==> src/rtl/ahb_xip_rdbuf.sv <==
// AHB-Lite read buffer in front of a 64-bit XIP flash controller.
// Holds one doubleword, answers hits with zero wait states and rejects writes with ERROR.
module ahb_xip_rdbuf #(
  parameter int TAG_W = 21,
  parameter int CNT_W = 16
) (
  input  logic             HCLK,
  input  logic             HRESET,
  input  logic             HSEL,
  input  logic [31:0]      HADDR,
  input  logic [1:0]       HTRANS,
  input  logic             HWRITE,
  input  logic             HREADY,
  output logic             HREADYOUT,
  output logic             HRESP,
  output logic [31:0]      HRDATA,
  output logic             M_HSEL,
  output logic [31:0]      M_HADDR,
  output logic [1:0]       M_HTRANS,
  output logic             M_HWRITE,
  output logic             M_HREADY,
  input  logic             M_HREADYOUT,
  input  logic [63:0]      M_HRDATA,
  input  logic             INV,
  input  logic             CNT_CLR,
  output logic [CNT_W-1:0] CNT_HIT,
  output logic [CNT_W-1:0] CNT_MISS
);

  typedef enum logic [2:0] {IDLE, ADDR, DATA, RESP, ERR1, ERR2} state_e;

  state_e             state_q, state_d;
  logic [31:2]        addr_q, addr_d;
  logic               write_q, write_d;
  logic               hit_q, hit_d;
  logic [63:0]        buf_q, buf_d;
  logic [TAG_W-1:0]   tag_q, tag_d;
  logic               valid_q, valid_d;
  logic [CNT_W-1:0]   hitCnt_q, hitCnt_d;
  logic [CNT_W-1:0]   missCnt_q, missCnt_d;
  logic               hreadyout_q, hreadyout_d;
  logic               hresp_q, hresp_d;
  logic               mSel_q, mSel_d;
  logic [31:0]        mAddr_q, mAddr_d;

  logic               xferValid;
  logic               canAccept;
  logic               newXfer;
  logic               lookupHit;
  logic               readHit;
  logic               readMiss;
  logic               load;

  // Lookup uses the valid bit as it stands this cycle, so a same-cycle INV cannot turn a hit into a miss.
  always_comb begin
    xferValid = HSEL & HREADY & HTRANS[1];
    canAccept = (state_q == IDLE) || (state_q == RESP) || (state_q == ERR2);
    newXfer   = canAccept & xferValid;
    lookupHit = valid_q && (tag_q == HADDR[TAG_W+2:3]);
    readHit   = newXfer & ~HWRITE & lookupHit;
    readMiss  = newXfer & ~HWRITE & ~lookupHit;
    load      = (state_q == DATA) & M_HREADYOUT;
  end

  always_comb begin
    state_d = state_q;
    case (state_q)
      IDLE, RESP, ERR2: begin
        if (newXfer && HWRITE)   state_d = ERR1;
        else if (readMiss)       state_d = ADDR;
        else                     state_d = IDLE;
      end
      ADDR:    state_d = M_HREADYOUT ? DATA : ADDR;
      DATA:    state_d = M_HREADYOUT ? RESP : DATA;
      ERR1:    state_d = ERR2;
      default: state_d = IDLE;
    endcase
  end

  always_comb begin
    addr_d    = newXfer ? HADDR[31:2] : addr_q;
    write_d   = newXfer ? HWRITE : write_q;
    hit_d     = newXfer ? lookupHit : hit_q;
    buf_d     = load ? M_HRDATA : buf_q;
    tag_d     = load ? addr_q[TAG_W+2:3] : tag_q;
    valid_d   = INV ? 1'b0 : (load ? 1'b1 : valid_q);

    hitCnt_d  = hitCnt_q;
    missCnt_d = missCnt_q;
    if (CNT_CLR) begin
      hitCnt_d  = '0;
      missCnt_d = '0;
    end else begin
      if (readHit && (hitCnt_q != '1))   hitCnt_d  = hitCnt_q + CNT_W'(1);
      if (readMiss && (missCnt_q != '1)) missCnt_d = missCnt_q + CNT_W'(1);
    end

    hreadyout_d = !((state_d == ADDR) || (state_d == DATA) || (state_d == ERR1));
    hresp_d     = (state_d == ERR1) || (state_d == ERR2);
    mSel_d      = (state_d == ADDR);
    mAddr_d     = (state_d == ADDR) ? {addr_d[31:3], 3'b000} : 32'h0;
  end

  always_ff @(posedge HCLK) begin
    if (HRESET) begin
      state_q     <= IDLE;
      addr_q      <= '0;
      write_q     <= 1'b0;
      hit_q       <= 1'b0;
      buf_q       <= '0;
      tag_q       <= '0;
      valid_q     <= 1'b0;
      hitCnt_q    <= '0;
      missCnt_q   <= '0;
      hreadyout_q <= 1'b1;
      hresp_q     <= 1'b0;
      mSel_q      <= 1'b0;
      mAddr_q     <= '0;
    end else begin
      state_q     <= state_d;
      addr_q      <= addr_d;
      write_q     <= write_d;
      hit_q       <= hit_d;
      buf_q       <= buf_d;
      tag_q       <= tag_d;
      valid_q     <= valid_d;
      hitCnt_q    <= hitCnt_d;
      missCnt_q   <= missCnt_d;
      hreadyout_q <= hreadyout_d;
      hresp_q     <= hresp_d;
      mSel_q      <= mSel_d;
      mAddr_q     <= mAddr_d;
    end
  end

  assign HREADYOUT = hreadyout_q;
  assign HRESP     = hresp_q;
  assign HRDATA    = addr_q[2] ? buf_q[63:32] : buf_q[31:0];
  assign M_HSEL    = mSel_q;
  assign M_HADDR   = mAddr_q;
  assign M_HTRANS  = mSel_q ? 2'b10 : 2'b00;
  assign M_HWRITE  = 1'b0;
  assign M_HREADY  = M_HREADYOUT;
  assign CNT_HIT   = hitCnt_q;
  assign CNT_MISS  = missCnt_q;

  // Registered for debug visibility; the FSM decides from the live address phase.
  logic unusedOk;
  assign unusedOk = ^{HADDR[1:0], HTRANS[0], write_q, hit_q};

endmodule

==> config.mk <==
export PLATFORM = asap7
export DESIGN_NAME = ahb_xip_rdbuf
export DESIGN_NICKNAME = d
export VERILOG_FILES = /design/src/rtl/ahb_xip_rdbuf.sv
export SDC_FILE = /design/constraint.sdc
export NUM_CORES = 1
export LEC_CHECK = 0
export ABC_AREA = 1
export BUFFER_PORTS_ARGS = -buffer_cell BUFx2_ASAP7_75t_R
export CAP_MARGIN = 20
export CORE_MARGIN = 3
export CORE_UTILIZATION = 60
export CORNER = TC
export DETAILED_ROUTE_END_ITERATION = 10
export PLACE_DENSITY = 0.87
export SLEW_MARGIN = 25
export SYNTH_ARGS = -nofsm -noshare
export SYNTH_HDL_FRONTEND = slang
export SYNTH_SLANG_ARGS = --single-unit
==> constraint.sdc <==
# times in ps, capacitances in fF
create_clock -name HCLK -period 660 [get_ports HCLK]
set_input_delay 66 -clock HCLK [delete_from_list [all_inputs] [get_ports HCLK]]
set_output_delay 66 -clock HCLK [all_outputs]
set_load 1 [all_outputs]
-- Yosys cells after proc, flatten, opt, wreduce, memory -nomap -nowiden
Cells that the tools add are included.
- register bits after elaboration: 186
- input bits: 106
- output and inout port bits: 103
- word-level logic and storage cells: 60
- add/sub/neg operators: 2
- equality and inequality tests: 12
- muxes and demuxes: 8
- bitwise logic cells: 10
- reduce and logical (&&, ||, !) cells: 15
- operator list (operator ; number):
    16-bit by 1-bit adder with 16-bit output (second input constant) ; 2
    32-bit two-way mux ; 1
    16-bit inequality test (second input constant) ; 2
    30-bit two-way mux ; 1
    21-bit == test ; 1
    3-bit == test (second input constant) ; 4
    3-bit one-hot mux with 4 select lines ; 1
    3-bit by 2-bit == test with 1-bit output (second input constant) ; 3
    1-bit bitwise AND ; 7
    3-bit by 1-bit == test with 1-bit output (second input constant) ; 2
    2-bit OR reduction ; 3
    1-bit logical OR ; 5
    1-bit logical AND ; 4
    2-bit two-way mux ; 2
    3-bit zero test ; 1
    3-bit two-way mux ; 1
    1-bit inverter ; 3
    3-bit OR reduction ; 1
    1-bit two-way mux ; 2
    1-bit zero test ; 1

-- Logic depth before layout (Yosys ltp)
- depth after elaboration: 13
- gate-level depth with buffers: 12

-- Worst setup path after synthesis
No wires, ideal clock.
- kind: register -> register
- from: register hitCnt_q[0] (netlist: CNT_HIT[0])
- to: register hitCnt_q[10] (netlist: CNT_HIT[10])
- setup time: 21.5 ps
- arrival: 302.5 ps
- path slack: 336.0 ps
- stages on the path, launching flop included: 10
- buffers on the path: 2
- period minus slack after synthesis: 324.0 ps
- cells stage by stage: DFFHQNx1 NOR3x1 NAND3x1 NOR3x1 AND3x1 BUFx3 NOR2x2 BUFx6f NAND2x1 AOI21x1
- longest elaborated chain between the ends: 2
- RTL lines (what ; line ; source):
    start, declared ; 39 ; logic [CNT_W-1:0] hitCnt_q, hitCnt_d;
    start signal, assigned ; 127 ; hitCnt_q <= hitCnt_d;
    parallel branches: the longest is 2 deep, another holds 16-bit by 1-bit adder with 16-bit output ; - ;
Parallel ways; which one is timed is not known.
A chain may end at the register's enable or synchronous reset.

-- Worst setup path in the final report
- from: register state_q[1]
- to: register buf_q[41]
- longest elaborated chain between the ends: 2
- RTL lines (what ; line ; source):
    start, declared ; 32 ; state_e state_q, state_d;
    start signal, assigned ; 120 ; state_q <= state_d;
    3-bit by 2-bit == test with 1-bit output ; 62 ; load = (state_q == DATA) & M_HREADYOUT;
    1-bit bitwise AND ; 62 ;
    end signal, assigned ; 124 ; buf_q <= buf_d;
    end, declared ; 36 ; logic [63:0] buf_q, buf_d;
No other way between the ends.

==> impl_metrics.csv <==
group,metric,value,unit
status,outcome,"complete, no violations",
route,routedLengthm2,938,um
route,dr_wl_m4,317,um
worst_setup_path,worst_r2r_path_depth,7,
finish,num-nets-final,1226,
route,post_drt_wl_per_cell,2.28,um
timing,min_period,429,ps
route,num_vias,8469,
die,die_h,20.7,um
timing,hold_violations,0,
synth,ys_seq_area_share,41.1,%
finish,postLayoutCoreUtil,70.4,%
worst_setup_path,cp_cell_sequence,"INVx1, AND3x1, AND2x2, INVx4, BUFx10, NAND2x1, OA211x2",
timing,slew_violations,0,
finish,instances_no_fill,1239,
route,drt_first_iter_violations,262,
synth,synth_area,129,um2
grt,grtUsagem3,14.9,%
worst_setup_path,crit_type,"reg -> reg",
cts,cts_tree,"built",
timing,fmax,2330,MHz
route,wl,2.83,mm
placement,portBuffers,200,
synth,avgSynthCellArea,0.132,um2
cts,ctsResizeCount,0,
die,die-area,427,um2
timing,slew_headroom,30.7,%
worst_setup_path,worstPathArrival,500,ps
die,fp.dieW,20.7,um
worst_setup_path,critPathLaunchType,"flop",
route,drcViolationCount,0,
grt,grt_pass1_wl,4.33,mm
placement,place_congestion,0.537,
route,ant_nets,0,
worst_setup_path,max_stage_delay,82,ps
grt,grt-busiest-layer,"M3",
cts,cts_buffers,17,
cts,post-cts-setup-buffer-count,0,
die,placeableCoreArea,209,um2
power,irDropWorstVdd,2.51,mV
finish,n_fill_cell,1087,
finish,drive_above_1_share,41.0,%
die,io_pins,209,
grt,grt_max_degree,82,
min_path,min_path_cells,3,
worst_setup_path,r2r-start,"state_q[1]",
worst_setup_path,setup.worst_path.end_class,"flop",
synth,ys_ff_latch,182,
timing,skew,6.63,ps
placement,place_inst,1206,
grt,m2_usage,14.6,%
placement,hpwl,2.17,mm
grt,grt_usage,7.86,%
die,row_count,53,
cts,clk_pin_slew,19,ps
synth,postSynthCellCount,980,
finish,diodes,0,
worst_setup_path,required,730,ps
power,p_leak,137,nW
die,start_util,61.7,%
worst_setup_path,cp.depth,7,
min_path,min_from,"INV",
timing,tightest_slew,222,ps
power,power_density,4750,mW/mm2
grt,m4_usage,4.52,%
run,cap_viol_max_count,0,
min_path,hold_path_class,"in -> reg",
cts,htree_levels,4,
timing,setup_viol,0,
synth,yosysWarnings,1,
cts,ctsLongestPathBuffers,2,
cts,clock-sinks,182,
worst_setup_path,critical_path.slowest_cell,"INVx4",
synth,synth.distinct_cells,31,
timing,timing.final.crit_share,65.0,%
worst_setup_path,path_buf_inv,3,
grt,overflow,0,
timing,fin_setup_tns,0,ps
cts,cts-root-buf,"BUFx4",
route,wl_m3,1.28,mm
worst_setup_path,startpoint,"state_q[1]",
worst_setup_path,cp_max_fo,81,
route,firstDrtPassIters,4,
route,via_per_inst,6.84,
cts,clk_latency,86,ps
timing,rsz0062_at_grt,"false",
grt,grt_pass1_vias,8055,
finish,area_growth,14.2,%
worst_setup_path,crit_family,"buffers and inverters",
[cells by family after synthesis]
| family | share of synthesized area (%) |
|---|---|
| adders and majority gates | 0.102 |
| xor gates and xnor gates | 3.85 |
| AOI/OAI and AO/OA | 22.3 |
| DFF | 41.1 |
| other | 0.0339 |
| and+or+nand+nor | 24.4 |
| buffers and inverters | 8.16 |
[metrics by stage]
step | power (mW) | hold slack [ps] | setup WS [ps] | cell area, um2
final | 0.701 | 6.46 | 231 | 148
after global routing | 0.718 | 1.04 | 218 | 148
after CTS | 0.706 | 3.31 | 241 | 148
after detailed placement | 0.429 | 55.3 | 249 | 141
after global placement | 0.428 | 54.0 | 255 | 141
after floorplan | 0.409 | 52.2 | 336 | 129
[layer usage]
metal  up-vias  part of all wire [%]
M7           -                     0
M6           0                     0
M5           2                    10
M4         176                    11
M3         425                    45
M2        4427                    33
M1        3439                     -
[path summary, 6_finish.rpt]
kind | to | slack (ps)
max reg2reg | buf_q[41] | 231
max | buf_q[41] | 231
min | valid_q | 6
min reg2reg | tag_q[16] | 55
[cells in the mapped netlist (all sizes together)]
cell type,instances,area share (%)
DFFHQN,182,41
NOR3,5,0.62
AOI211,1,0.14
XNOR2,4,0.50
OAI22,3,0.34
BUF,93,5.4
AOI21,87,7.9
TIELO,1,0.034
OR3,3,0.21
XOR2,27,3.4
AND2,78,5.3
AOI22,5,0.56
AND4,2,0.16
MAJ,1,0.10
OR2,2,0.14
OAI21,34,3.1
OA211,92,8.3
INV,80,2.7
OA21,4,0.32
NAND3,11,1.6
NOR2,65,4.6
AND3,11,0.74
NAND2,163,11
AO21,26,1.8
[power breakdown]
group / switching [mW] / internal [mW]
clock network: 0.142 / 0.144
registers: 0.00555 / 0.338
logic: 0.0368 / 0.0356
total: 0.184 / 0.517
[worst register-to-register path: cells and delay by family, from the launching register on]
kind            cells  stage delay (ps)
compound gates      1               30
buf+inv             3              192
flops               1               62
simple gates        3              131
[repair_timing]
action                     4_1_cts  5_1_grt
setup endpoints to repair        0        0
hold buffers                     1        0
hold endpoints to repair         1        0
[cell usage in the layout (no fill, tap or decap), types with 27 or more instances in the layout]
cell type  instances
NOR2x1            60
AND2x2            78
XOR2x2            27
INVx1             74
DFFHQNx1         182
OA211x2           92
BUFx2            201
OAI21x1           34
NAND2x1          162
AOI21x1           87
[state kept, by name, indices dropped and copies added, names as in the netlist]
signal     flops
buf_q         64
state_q        3
M_HADDR       29
CNT_MISS      16
tag_q         21
valid_q        1
CNT_HIT       16
addr_q        30
HREADYOUT      1
M_HSEL         1
[area by class of cell]
class / count / area (um2) / share of cell area [%]
inverter: 80 / 3.62 / 2.45
timing repair buffer: 210 / 15.6 / 10.5
tap: 106 / 3.09 / 2.10
tie: 5 / 0.219 / 0.148
clock inverter: 12 / 2.29 / 1.55
clock buffer: 20 / 4.13 / 2.80
multi-input combinational: 624 / 65.5 / 44.4
sequential: 182 / 53.1 / 36.0
No activity file was read; power rests on OpenSTA's default activity.
